`src/rtl/demux_dispatcher.sv`:
```
// Routes input words to four single-entry channel buffers, either by explicit destination
// or round-robin, with a flush/drain sequence and an accepted-word counter.
module demux_dispatcher (
  input  logic       clk,
  input  logic       rst,
  input  logic [3:0] in_data,
  input  logic       in_valid,
  output logic       in_ready,
  input  logic [1:0] in_dest,
  input  logic       mode,
  input  logic       flush,
  output logic       flush_done,
  output logic [3:0] out_data0,
  output logic [3:0] out_data1,
  output logic [3:0] out_data2,
  output logic [3:0] out_data3,
  output logic [3:0] out_valid,
  input  logic [3:0] out_ready,
  output logic [7:0] accept_cnt
);

  typedef enum logic [1:0] {
    ST_RUN   = 2'd0,
    ST_DRAIN = 2'd1,
    ST_DONE  = 2'd2
  } state_e;

  state_e          state_q, state_d;
  logic [3:0][3:0] data_q, data_d;
  logic [3:0]      valid_q, valid_d;
  logic [1:0]      rr_ptr_q, rr_ptr_d;
  logic [7:0]      cnt_q, cnt_d;

  logic [3:0] avail_s;
  logic [7:0] avail_dbl_s;
  logic [3:0] avail_rot_s;
  logic [1:0] rr_off_s;
  logic [1:0] tgt_s;
  logic       tgt_ok_s;
  logic       accept_s;

  // Target selection: rotate availability so bit k means slot rr_ptr+k, then take the lowest.
  always_comb begin
    avail_s     = ~valid_q | out_ready;
    avail_dbl_s = {avail_s, avail_s} >> rr_ptr_q;
    avail_rot_s = avail_dbl_s[3:0];
    casez (avail_rot_s)
      4'b???1: rr_off_s = 2'd0;
      4'b??10: rr_off_s = 2'd1;
      4'b?100: rr_off_s = 2'd2;
      4'b1000: rr_off_s = 2'd3;
      default: rr_off_s = 2'd0;
    endcase
    if (mode == 1'b0) begin
      tgt_s    = in_dest;
      tgt_ok_s = avail_s[in_dest];
    end else begin
      tgt_s    = rr_ptr_q + rr_off_s;
      tgt_ok_s = |avail_rot_s;
    end
    in_ready = (state_q == ST_RUN) && tgt_ok_s;
    accept_s = in_valid && in_ready;
  end

  // Buffer, pointer and counter next-state: consume first, then a load may refill the slot.
  always_comb begin
    data_d   = data_q;
    valid_d  = valid_q & ~out_ready;
    rr_ptr_d = rr_ptr_q;
    cnt_d    = cnt_q;
    if (accept_s) begin
      valid_d[tgt_s] = 1'b1;
      data_d[tgt_s]  = in_data;
      cnt_d          = cnt_q + 8'd1;
      if (mode == 1'b1) begin
        rr_ptr_d = tgt_s + 2'd1;
      end else begin
        rr_ptr_d = rr_ptr_q;
      end
    end else begin
      cnt_d = cnt_q;
    end
  end

  // Flush sequencing; DRAIN waits on the registered valid vector.
  always_comb begin
    state_d = state_q;
    case (state_q)
      ST_RUN: begin
        if (flush) begin
          state_d = ST_DRAIN;
        end else begin
          state_d = ST_RUN;
        end
      end
      ST_DRAIN: begin
        if (valid_q == 4'b0000) begin
          state_d = ST_DONE;
        end else begin
          state_d = ST_DRAIN;
        end
      end
      ST_DONE: state_d = ST_RUN;
      default: state_d = ST_RUN;
    endcase
  end

  // State registers with synchronous reset.
  always_ff @(posedge clk) begin
    if (rst) begin
      state_q  <= ST_RUN;
      data_q   <= '0;
      valid_q  <= 4'b0000;
      rr_ptr_q <= 2'd0;
      cnt_q    <= 8'd0;
    end else begin
      state_q  <= state_d;
      data_q   <= data_d;
      valid_q  <= valid_d;
      rr_ptr_q <= rr_ptr_d;
      cnt_q    <= cnt_d;
    end
  end

  assign flush_done = (state_q == ST_DONE);
  assign out_valid  = valid_q;
  assign out_data0  = data_q[0];
  assign out_data1  = data_q[1];
  assign out_data2  = data_q[2];
  assign out_data3  = data_q[3];
  assign accept_cnt = cnt_q;

endmodule

```
`config.mk`:
```
export PLATFORM = asap7
export DESIGN_NAME = demux_dispatcher
export DESIGN_NICKNAME = d
export VERILOG_FILES = /design/src/rtl/demux_dispatcher.sv
export SDC_FILE = /design/constraint.sdc
export NUM_CORES = 1
export LEC_CHECK = 0
export BUFFER_PORTS_ARGS = -buffer_cell BUFx2_ASAP7_75t_R
export CAP_MARGIN = 0
export CORE_UTILIZATION = 50
export CORNER = BC
export CTS_CLUSTER_SIZE = 30
export DETAILED_ROUTE_END_ITERATION = 7
export GPL_ROUTABILITY_DRIVEN = 0
export MAX_ROUTING_LAYER = M5
export PLACE_DENSITY = 0.78
export SLEW_MARGIN = 20
export SYNTH_ARGS = -nofsm -noshare
export SYNTH_HDL_FRONTEND = slang
export SYNTH_SLANG_ARGS = --single-unit
```
`constraint.sdc`:
```
# times in ps, capacitances in fF
create_clock -name clk -period 730 [get_ports clk]
set_clock_uncertainty 15 [all_clocks]
set_input_delay 73 -clock clk [delete_from_list [all_inputs] [get_ports clk]]
set_output_delay 73 -clock clk [all_outputs]
set_load 5 [all_outputs]
```
==> summary.md, run 1 <==
| Metric | Value |
|---|---|
| Outcome | completed |
| Sw frac | 0.312 |
| Main combinational cell family by area after synthesis | simple AND/OR/NAND/NOR gates |
| First-pass GRT wire length | 794 um |
| Hold-fix buffers, CTS | 0 |
| Crit path capture type | output port |
| Final max-slew violation count | 0 |
| Wirelength per Cell | 1.58 um |
| Max-cap violations | 0 |
| I/O Pins | 45 |
| Top cell type's share of synthesized area | 0.355 |
| CTS resizes | 0 |
| Die Span X | 9.25 um |
| Total wire length | 477 um |
| DIE AREA | 85.6 um^2 |
| Core Footprint | 50.4 um^2 |
| Slew headroom | 0.665 |
| Kind of critical path | flop to output port |
| Worst slew pin tran | 107 ps |
| Largest net degree at the start of global routing | 26 |
| Pleak | 19.0 nW |
| CTS tree | built |
| CP Data Arrival Time | 209 ps |
| Clk slew on worst S/H paths | 24 ps |
| Die H | 9.25 um |
| Final ANT Viol Nets | 0 |
| N_diodes | 0 |
| Synth-to-Final Area Change | 16.9% |
| Tot GR Track Use | 0.0915 |
| Syn_area_per_cell | 0.128 um^2 |
| Max IR drop VDD | 1.18 mV |
| Routed wl M4 | 41 um |
| Top post-synthesis cells by count | INVx1, DFFHQNx1, NAND2x1, OA211x2, NOR2x1 |
| PwrDens | 4800 nW/um^2 |
| Fin util | 0.610 |
| Setup TNS | 0 ps |
| Clock Tree Buf Depth | 2 |
| Synth top area cells | DFFHQNx1, OA211x2, NAND2x1, INVx1, AOI21x1 |
| Top-count cell post-synth | INVx1 |
| Share of layout cells above drive strength 1 | 0.426 |
| Post-synthesis compound-gate area fraction | 0.232 |
| Tmin final | 297 ps |
| Fmax | 3370 MHz |
| Internal power | 0.102 mW |
| # rows | 26 |
| Comb pwr share | 0.224 |
| Synthesis-stage register bit count | 32 |
| HP Class | flop to flop |
| # clock sinks | 32 |
| Mapped Nets | 221 |
| Adder-Cell Fraction of Synth Area | 0.00499 |
| Cell taking the most area after synthesis | DFFHQNx1 |
| Initial Util | 0.522 |
| Period utilization | 0.407 |
| WP data required | 642 ps |
| Vias in the first global route | 1790 |
| Post-synthesis simple-gate area fraction | 0.281 |
| RSZ-0062 raised after global routing | no |
| CTS buffer count | 5 |
| Port Buf Inserts | 44 |
| Routed wl M3 | 211 um |
| Hold Vio Cnt, Final | 0 |
| Fillers | 290 |
| Final nets | 263 |
| Drt pass-1 iters | 4 |
| Synthesis Warnings | 1 |
| Post-Synthesis Cell Area | 26.3 um^2 |
| Vias | 1901 |
| Async set-reset flop share out of synthesis | 0 |
| Skew-Pair Late Insertion Delay | 37 ps |
| Crit path max fanout | 9 |
| Final setup viols | 0 |
| Vias/cell | 6.32 |
| Synth Flop Type | DFFHQNx1 |
| Psw | 0.0460 mW |
| Post-synthesis cell count | 206 |
| Clock power share | 0.270 |
| Drt drc | 0 |
| WL M2 | 210 um |
| Post-DP HPWL | 371 um |
| H-tree depth | 2 |
| Clock Root Buffer | BUFx2 |
| Distinct cell type count after synthesis | 36 |
| Drt first-iter violations | 23 |
| Flop pwr share | 0.506 |
| CP Launch Type | flop |
| Setup Buffers After CTS | 0 |
| Seq/Total Area, Yosys | 0.355 |
| Grt ovf | 0 |
| Pwr Total | 0.148 mW |
| Xor/xnor cell area share of the yosys netlist | 0.0305 |
-- logic make-up after synthesis --
group,after synthesis
AND/OR/NAND/NOR,75
AO/OA/AOI/OAI,48
buffers and inverters,45
flip-flops,32
XOR/XNOR,5
adder cells (fa/ha/maj),1
-- layout by cell type, fill, tap and decap left out, types with 2 or more instances in the layout --
cell type  synthesis  final
AND4x1             6      6
AO21x1             4      4
DFFHQNx1          32     32
AO31x2             2      2
OAI21x1            4      4
NOR3x1             2      2
OA31x2             2      2
XNOR2x2            5      5
AND2x2             7      7
OR4x1              6      6
NAND2x1           19     19
NOR2x1             9      9
OR2x2              3      3
OR4x2              2      2
OR5x1              2      2
BUFx2              4     49
AOI21x1            8      8
BUFx4f             0      2
OA211x2           19     19
OR3x1              5      5
OA21x2             5      5
INVx1             35     35
AND3x1             8      8
-- worst max-delay path, stage by stage (launching register included) --
cell and delay [ps]:
DFFHQNx1 61, OR3x1 28, OA211x2 28, OR3x1 22, AND4x1 13, BUFx2 19
-- worst paths after layout --
check,startpoint,endpoint,slack [ps],depth (start not counted)
setup / recovery,out_valid[2],in_ready,433,5
hold / removal,state_q[1],state_q[0],31,1
setup reg to reg,out_valid[1],out_data1[2],464,7
hold reg to reg,state_q[1],state_q[0],31,1
-- routing by layer --
metal / share of wire / GRT usage / vias to the layer above
M7: 0 / - / -
M6: 0 / - / 0
M5: 0.029 / 0.0207 / 0
M4: 0.086 / 0.0236 / 16
M3: 0.44 / 0.128 / 102
M2: 0.44 / 0.171 / 994
M1: - / - / 789
-- state kept, by name (all words and copies together), names as in the netlist --
| name | count |
|---|---|
| accept_cnt | 8 |
| out_data0 | 4 |
| out_data1 | 4 |
| out_data2 | 4 |
| out_data3 | 4 |
| out_valid | 4 |
| rr_ptr_q | 2 |
| state_q | 2 |
-- through the flow --
step | hold WS [ps] | setup WS [ps] | std cells | instance area [um^2]
final | 31.0 | 433 | 301 | 30.7
after global routing | 33.2 | 426 | 301 | 30.7
after CTS | 31.5 | 433 | 301 | 30.7
after detailed placement | 31.2 | 435 | 293 | 30.1
after global placement | 30.6 | 438 | 293 | 30.1
after floorplan | 28.4 | 470 | 206 | 26.3
-- power groups by stage --
stage                     sequential, mW  combinational (mW)  clock (mW)
after floorplan                   0.0760              0.0278           0
final                             0.0747              0.0331      0.0399
after global placement            0.0774              0.0328           0
after CTS                         0.0747              0.0333      0.0399
after detailed placement          0.0774              0.0331           0
after global routing              0.0750              0.0346      0.0419
-- area by class of cell --
cell class	count	area, um^2	share of cell area
multi-input combinational	129	14.4	0.469
sequential	32	9.33	0.304
timing repair buffer	44	3.21	0.104
inverter	36	1.59	0.0517
tap	52	1.52	0.0493
clock buffer	7	0.598	0.0194
clock inverter	1	0.0729	0.00237
Note: power is estimated with default switching activity, not from simulation.
==> run 2, diff against run 1 <==
--- a/config.mk
+++ b/config.mk
@@ -7,13 +7,13 @@
 export LEC_CHECK = 0
 export BUFFER_PORTS_ARGS = -buffer_cell BUFx2_ASAP7_75t_R
 export CAP_MARGIN = 0
-export CORE_UTILIZATION = 50
+export CORE_UTILIZATION = 49
 export CORNER = BC
 export CTS_CLUSTER_SIZE = 30
 export DETAILED_ROUTE_END_ITERATION = 7
 export GPL_ROUTABILITY_DRIVEN = 0
 export MAX_ROUTING_LAYER = M5
-export PLACE_DENSITY = 0.78
+export PLACE_DENSITY = 0.8
 export SLEW_MARGIN = 20
 export SYNTH_ARGS = -nofsm -noshare
 export SYNTH_HDL_FRONTEND = slang
==> constraint.sdc (replaced) <==
# times in ps, capacitances in fF
create_clock -name clk -period 270 [get_ports clk]
set_clock_uncertainty 15 [all_clocks]
set_input_delay 27 -clock clk [delete_from_list [all_inputs] [get_ports clk]]
set_output_delay 27 -clock clk [all_outputs]
set_load 5 [all_outputs]
==> run 2 against run 1 <==
  * Design area rose by 3.4%
  * Wire length rose by 1.9%
  * First-iteration DRC count rose by 35%
  * Sequential power rose to 2.7 times the previous value
  * Flip-flop and latch count did not move
  * Worst hold slack got worse by 29 ps
  * Count of clock-buffer cells in the layout did not move
  * Combinational power rose to 2.9 times the previous value
  * Die area rose by 1.6%
==> summary.md, run 2 (synthesis gave the netlist of run 1 again) <==
| Metric | Value |
|---|---|
| HP Class | input pin to flop |
| PwrDens | 12700 nW/um^2 (+160%) |
| RSZ-0062 raised after global routing | no |
| Hold Path Depth | 3 (+2) |
| Reg-to-reg endpoint | out_data1[1] |
| Die H | 9.33 um (+0.80%) |
| Max reg flops | 8 (unchanged) |
| Vias in the first global route | 1810 (+1.1%) |
| Port Buf Inserts | 44 (unchanged) |
| Drt drc | 0 (unchanged) |
| Pleak | 20.0 nW (+5.1%) |
| Crit path cell chain | OR2x4, OA211x2, OA31x2, OAI21x1, OR4x1, NAND2x1, OA211x2 |
| Pwr Total | 0.404 mW (+170%) |
| Most common cell after layout, fill and taps aside | BUFx2 |
| CP Launch Type | flop |
| Routed wl M3 | 225 um (+6.6%) |
| # clock sinks | 32 (unchanged) |
| Slew headroom | 0.659 (-0.00612) |
| Critical path's most frequent cell | OA211x2 |
| Final setup viols | 0 (unchanged) |
| Synth-to-Final Area Change | 20.8% |
| Clock Tree Buf Depth | 2 (unchanged) |
| Drt first-iter violations | 31 (+35%) |
| CP max stage cell | DFFHQNx1 |
| Vias/cell | 6.23 (-1.3%) |
| Fmax | 3820 MHz |
| Comb pwr share | 0.238 (+0.014) |
| CP Data Arrival Time | 277 ps (+68 ps) |
| Clock Root Buffer | BUFx2 |
| WP data required | 285 ps (-357 ps) |
| Grt ovf | 0 (unchanged) |
| WP buf/inv | 0 (-1) |
| Largest net degree at the start of global routing | 26 (unchanged) |
| WL M2 | 199 um (-5.2%) |
| Kind of critical path | flop to flop |
| Outcome | completed |
| Vias | 1957 (+2.9%) |
| Post-DP HPWL | 385 um (+3.7%) |
| Hold Vio Cnt, Final | 0 (unchanged) |
| Psw | 0.125 mW (+170%) |
| Clock power share | 0.266 (-0.004) |
| Initial Util | 0.514 (-0.00773) |
| M2 GRT Util | 0.162 (-0.00907) |
| CTS buffer count | 5 (unchanged) |
| N_diodes | 0 (unchanged) |
| Period utilization | 0.969 |
| Tot GR Track Use | 0.0937 (+0.00226) |
| Share of layout cells above drive strength 1 | 0.458 (+0.0323) |
| Final nets | 276 (+4.9%) |
| # rows | 26 (unchanged) |
| Max-cap violations | 0 (unchanged) |
| Crit path capture type | flop |
| Clk slew on worst S/H paths | 23 ps (about the same) |
| Setup Buffers After CTS | 0 (unchanged) |
| Flop pwr share | 0.495 (-0.011) |
| Grt M3 use | 0.136 (+0.00799) |
| Total wire length | 486 um (+1.9%) |
| H-tree depth | 2 (unchanged) |
| R2R depth | 7 (unchanged) |
| Final ANT Viol Nets | 0 (unchanged) |
| Crit path max fanout | 9 (unchanged) |
| Tmin final | 262 ps |
| Routed wl M4 | 43 um (+4.9%) |
| Sw frac | 0.310 (-0.00133) |
| Worst reg2reg path startpoint | out_valid[1] |
| Worst slew pin tran | 109 ps (+1.96 ps) |
| Core Footprint | 51.2 um^2 (+1.5%) |
| Max IR drop VDD | 2.84 mV (+140%) |
| Internal power | 0.279 mW (+170%) |
| Die Span X | 9.33 um (+0.80%) |
| CTS tree | built |
| Busiest layer in global routing | M2 |
| Wirelength per Cell | 1.55 um (-2.3%) |
| R2r setup slk | 8 ps (-456 ps) |
| Drt pass-1 iters | 4 (unchanged) |
| DIE AREA | 87.0 um^2 (+1.6%) |
| Final max-slew violation count | 0 (unchanged) |
| CP peak stage delay | 57 ps (-3 ps) |
| Hold_sp | rst |
| Commonest non-fill, non-tap cells in the layout | BUFx2, INVx1, DFFHQNx1 |
| First-pass GRT wire length | 817 um (+2.9%) |
| Skew-Pair Late Insertion Delay | 37 ps (about the same) |
| Delay-heaviest family, CP | simple AND/OR/NAND/NOR gates |
| M4 Use GR | 0.0263 (+0.00265) |
| Setup TNS | 0 ps (unchanged) |
| I/O Pins | 45 (unchanged) |
| Hold path endpoint | out_valid[3] |
-- run 2: worst max path at each step --
stage / startpoint / end / cells past startpoint
floorplan: out_valid[0] / out_data0[0] / 8
global placement: out_valid[2] / out_data1[0] / 7
detailed placement: out_valid[2] / out_data1[0] / 7
CTS: out_valid[2] / out_data1[0] / 7
global route: out_valid[1] / out_data1[2] / 7
finish: out_valid[1] / out_data1[1] / 7
-- run 2: repair_timing --
item	CTS	global route
endpoints found under the hold margin	24	0
endpoints found under the setup margin	0	3
hold buffers	8	0
gates resized for setup	0	1
-- run 2: layout make-up --
| type | instances | area (um^2) |
|---|---|---|
| repair buffers | 57 | 4.23 |
| fillers | 286 | 19.4 |
| well taps | 52 | 1.52 |
| multi-input cells | 129 | 14.4 |
| flip-flops and latches | 32 | 9.35 |
| clock inverters | 1 | 0.0729 |
| clock buffers | 7 | 0.598 |
| inverters | 36 | 1.59 |
-- run 2: worst min-delay path: stages --
cell	delay, ps
BUFx2	10
BUFx2	21
AOI21x1	8
-- run 2: stage by stage --
| stage | hold slack [ps] | util | setup slack, ps | cell area [um^2] | instances |
|---|---|---|---|---|---|
| after floorplan | 21.6 | - | 31.4 | 26.3 | 206 |
| after global placement | 32.2 | 0.596 | 10.3 | 30.5 | 298 |
| after detailed placement | 32.4 | 0.596 | 7.35 | 30.5 | 298 |
| after CTS | 0.774 | 0.621 | 8.78 | 31.8 | 314 |
| after global routing | 0.204 | 0.621 | 0.879 | 31.8 | 314 |
| final | 1.49 | 0.621 | 8.36 | 31.8 | 314 |
-- run 2: per-layer routing --
layer  up-vias  part of all wire
M4          22             0.088
M3         107              0.46
M2        1013              0.41
M1         815                 -
M6           0                 0
M7           -                 0
M5           0             0.037
-- run 2: power by group through the flow --
stage               clock network [mW]  registers, mW  logic, mW
global route                     0.115          0.201      0.101
global placement                     0          0.208     0.0933
finish                           0.108          0.200     0.0964
detailed placement                   0          0.208     0.0939
floorplan                            0          0.205     0.0751
CTS                              0.109          0.200     0.0968
==> run 3, diff against run 2 <==
--- a/config.mk
+++ b/config.mk
@@ -7,7 +7,9 @@
 export LEC_CHECK = 0
 export BUFFER_PORTS_ARGS = -buffer_cell BUFx2_ASAP7_75t_R
 export CAP_MARGIN = 0
-export CORE_UTILIZATION = 49
+export CELL_PAD_IN_SITES_DETAIL_PLACEMENT = 1
+export CELL_PAD_IN_SITES_GLOBAL_PLACEMENT = 1
+export CORE_UTILIZATION = 38
 export CORNER = BC
 export CTS_CLUSTER_SIZE = 30
 export DETAILED_ROUTE_END_ITERATION = 7
==> run 3 against run 2 <==
  * First-iteration DRC count grew 6.5%
  * Sequential power barely moved
  * Die area is 22% higher
  * Count of clock-buffer cells in the layout up 1
  * Clock power grew 37%
  * Power is 9.8% higher
  * Final cell count increased by 2.2%
  * Sequential share of layout area is 0.42 points lower
  * Via count increased by 0.97%
  * Register-to-register slack better by 3 ps
  * Design area up 1.3%
  * Largest power group unchanged
  * Critical path depth rose by 1
==> summary.md, run 3 (synthesis gave the netlist of run 1 again) <==
| Metric | Value |
|---|---|
| Core Footprint | 66.9 um^2 (+31%) |
| I/O Pins | 45 (unchanged) |
| CP Launch Type | flop |
| Routed wl M4 | 35 um (-19%) |
| Skew-Pair Late Insertion Delay | 38 ps (about the same) |
| Reg-to-reg endpoint | out_data0[2] |
| # clock sinks | 32 (unchanged) |
| Tot GR Track Use | 0.0847 (-0.00901) |
| Largest net degree at the start of global routing | 26 (unchanged) |
| # rows | 30 (+15%) |
| R2R depth | 8 (+1) |
| Tmin final | 259 ps (-2.59 ps) |
| R2r setup slk | 11 ps (+3 ps) |
| Max-cap violations | 0 (unchanged) |
| WP data required | 285 ps (about the same) |
| CTS buffer count | 5 (unchanged) |
| Hold Vio Cnt, Final | 0 (unchanged) |
| CTS resizes | 0 (unchanged) |
| CP Data Arrival Time | 274 ps (-2 ps) |
| Synth-to-Final Area Change | 22.3% |
| Port Buf Inserts | 44 (unchanged) |
| Share of layout cells above drive strength 1 | 0.452 (-0.00591) |
| WL M2 | 238 um (+20%) |
| Drt pass-1 iters | 3 (-1) |
| HP Class | input pin to flop |
| Final ANT Viol Nets | 0 (unchanged) |
| Die Span X | 10.3 um (+11%) |
| Period utilization | 0.959 (-0.00959) |
| Hold-fix buffers, CTS | 8 (unchanged) |
| Worst reg2reg path startpoint | out_valid[1] |
| Clk slew on worst S/H paths | 24 ps (about the same) |
| Die H | 10.3 um (+11%) |
| Grt ovf | 0 (unchanged) |
| N_diodes | 0 (unchanged) |
| Drt first-iter violations | 33 (+6.5%) |
| Max IR drop VDD | 2.43 mV (-14%) |
| Hold Path Depth | 3 (unchanged) |
| RSZ-0062 raised after global routing | no |
| Final nets | 275 (-0.36%) |
| Clock Tree Buf Depth | 2 (unchanged) |
| PwrDens | 13800 nW/um^2 (+8.4%) |
| Setup Buffers After CTS | 0 (unchanged) |
| Fmax | 3860 MHz (+1.0%) |
| Most common cell after layout, fill and taps aside | BUFx2 |
| Initial Util | 0.393 (-0.121) |
| Outcome | completed |
| Max reg flops | 8 (unchanged) |
| Pwr Total | 0.444 mW (+9.8%) |
| Setup TNS | 0 ps (unchanged) |
| Pleak | 20.2 nW (+0.89%) |
| Vias | 1976 (+0.97%) |
| Vias in the first global route | 1904 (+5.2%) |
| Total wire length | 547 um (+13%) |
| Hold_sp | rst |
| Clock Root Buffer | BUFx2 |
| Post-DP HPWL | 425 um (+10%) |
| Final max-slew violation count | 0 (unchanged) |
| Hold path endpoint | out_valid[1] |
| Fin util | 0.481 (-0.140) |
| Crit path capture type | flop |
| DIE AREA | 106 um^2 (+22%) |
| Final setup viols | 0 (unchanged) |
| First-pass GRT wire length | 914 um (+12%) |
| Crit path max fanout | 9 (unchanged) |
| Drt drc | 0 (unchanged) |
| Slew headroom | 0.664 (+0.00533) |
| Routed wl M3 | 260 um (+16%) |
| Kind of critical path | flop to flop |
| H-tree depth | 2 (unchanged) |
| Worst slew pin tran | 107 ps (-1.71 ps) |
| Vias/cell | 6.16 (-1.2%) |
| Commonest non-fill, non-tap cells in the layout | BUFx2, INVx1, DFFHQNx1 |
| Wirelength per Cell | 1.70 um (+10%) |
| CTS tree | built |
[run 3: changes by cell type in the layout (fill, tap and decap cells not counted)]
| cell | previous run | this run |
|---|---|---|
| BUFx4f | 2 | 1 |
| DFFHQNx1 | 31 | 32 |
| BUFx3 | 5 | 4 |
| DFFHQNx2 | 1 | 0 |
| INVx3 | 1 | 0 |
| BUFx12 | 0 | 2 |
[run 3: final cells by class]
type | count | area [um^2]
clock buffers | 8 | 0.948
fillers | 487 | 34.7
inverters | 36 | 1.59
multi-input cells | 129 | 14.4
flip-flops and latches | 32 | 9.33
well taps | 60 | 1.75
repair buffers | 56 | 4.14
[run 3: report_power, final]
group / total, mW / internal, mW / switching [mW]
clock network: 0.148 / 0.0836 / 0.0642
registers: 0.200 / 0.192 / 0.00885
logic: 0.0956 / 0.0418 / 0.0539
[run 3: worst max-delay path, cell delays in order (launching register included)]
cell      delay (ps)
DFFHQNx1          49
BUFx3             22
NOR2x1            16
AO221x2           32
AO211x2           27
NAND3x2            9
OR4x2             47
NAND2x1           12
OA211x2           20
[run 3: through the flow]
stage	setup WS (ps)	area [um^2]	hold WS, ps	instances
floorplan	31.4	26.3	21.6	206
detailed placement	11.6	30.6	31.7	305
CTS	12.6	32.2	0.319	321
global placement	12.7	30.6	31.8	305
finish	11.0	32.2	1.40	321
global route	4.37	32.2	0.969	321
[run 3: worst max-delay path by stage]
stage | start | endpoint | slack, ps
after floorplan | out_valid[0] | out_data0[0] | 31
after global placement | out_valid[1] | out_data0[2] | 13
after detailed placement | out_valid[1] | out_data0[0] | 12
after CTS | out_valid[1] | out_data1[2] | 13
after global routing | out_valid[1] | out_data1[2] | 4
final | out_valid[1] | out_data0[2] | 11
[run 3: routing by layer]
layer | track usage | share of wire
M2 | 0.154 | 0.44
M3 | 0.123 | 0.48
M4 | 0.0217 | 0.064
M5 | 0.0183 | 0.022
M6 | - | 0
M7 | - | 0
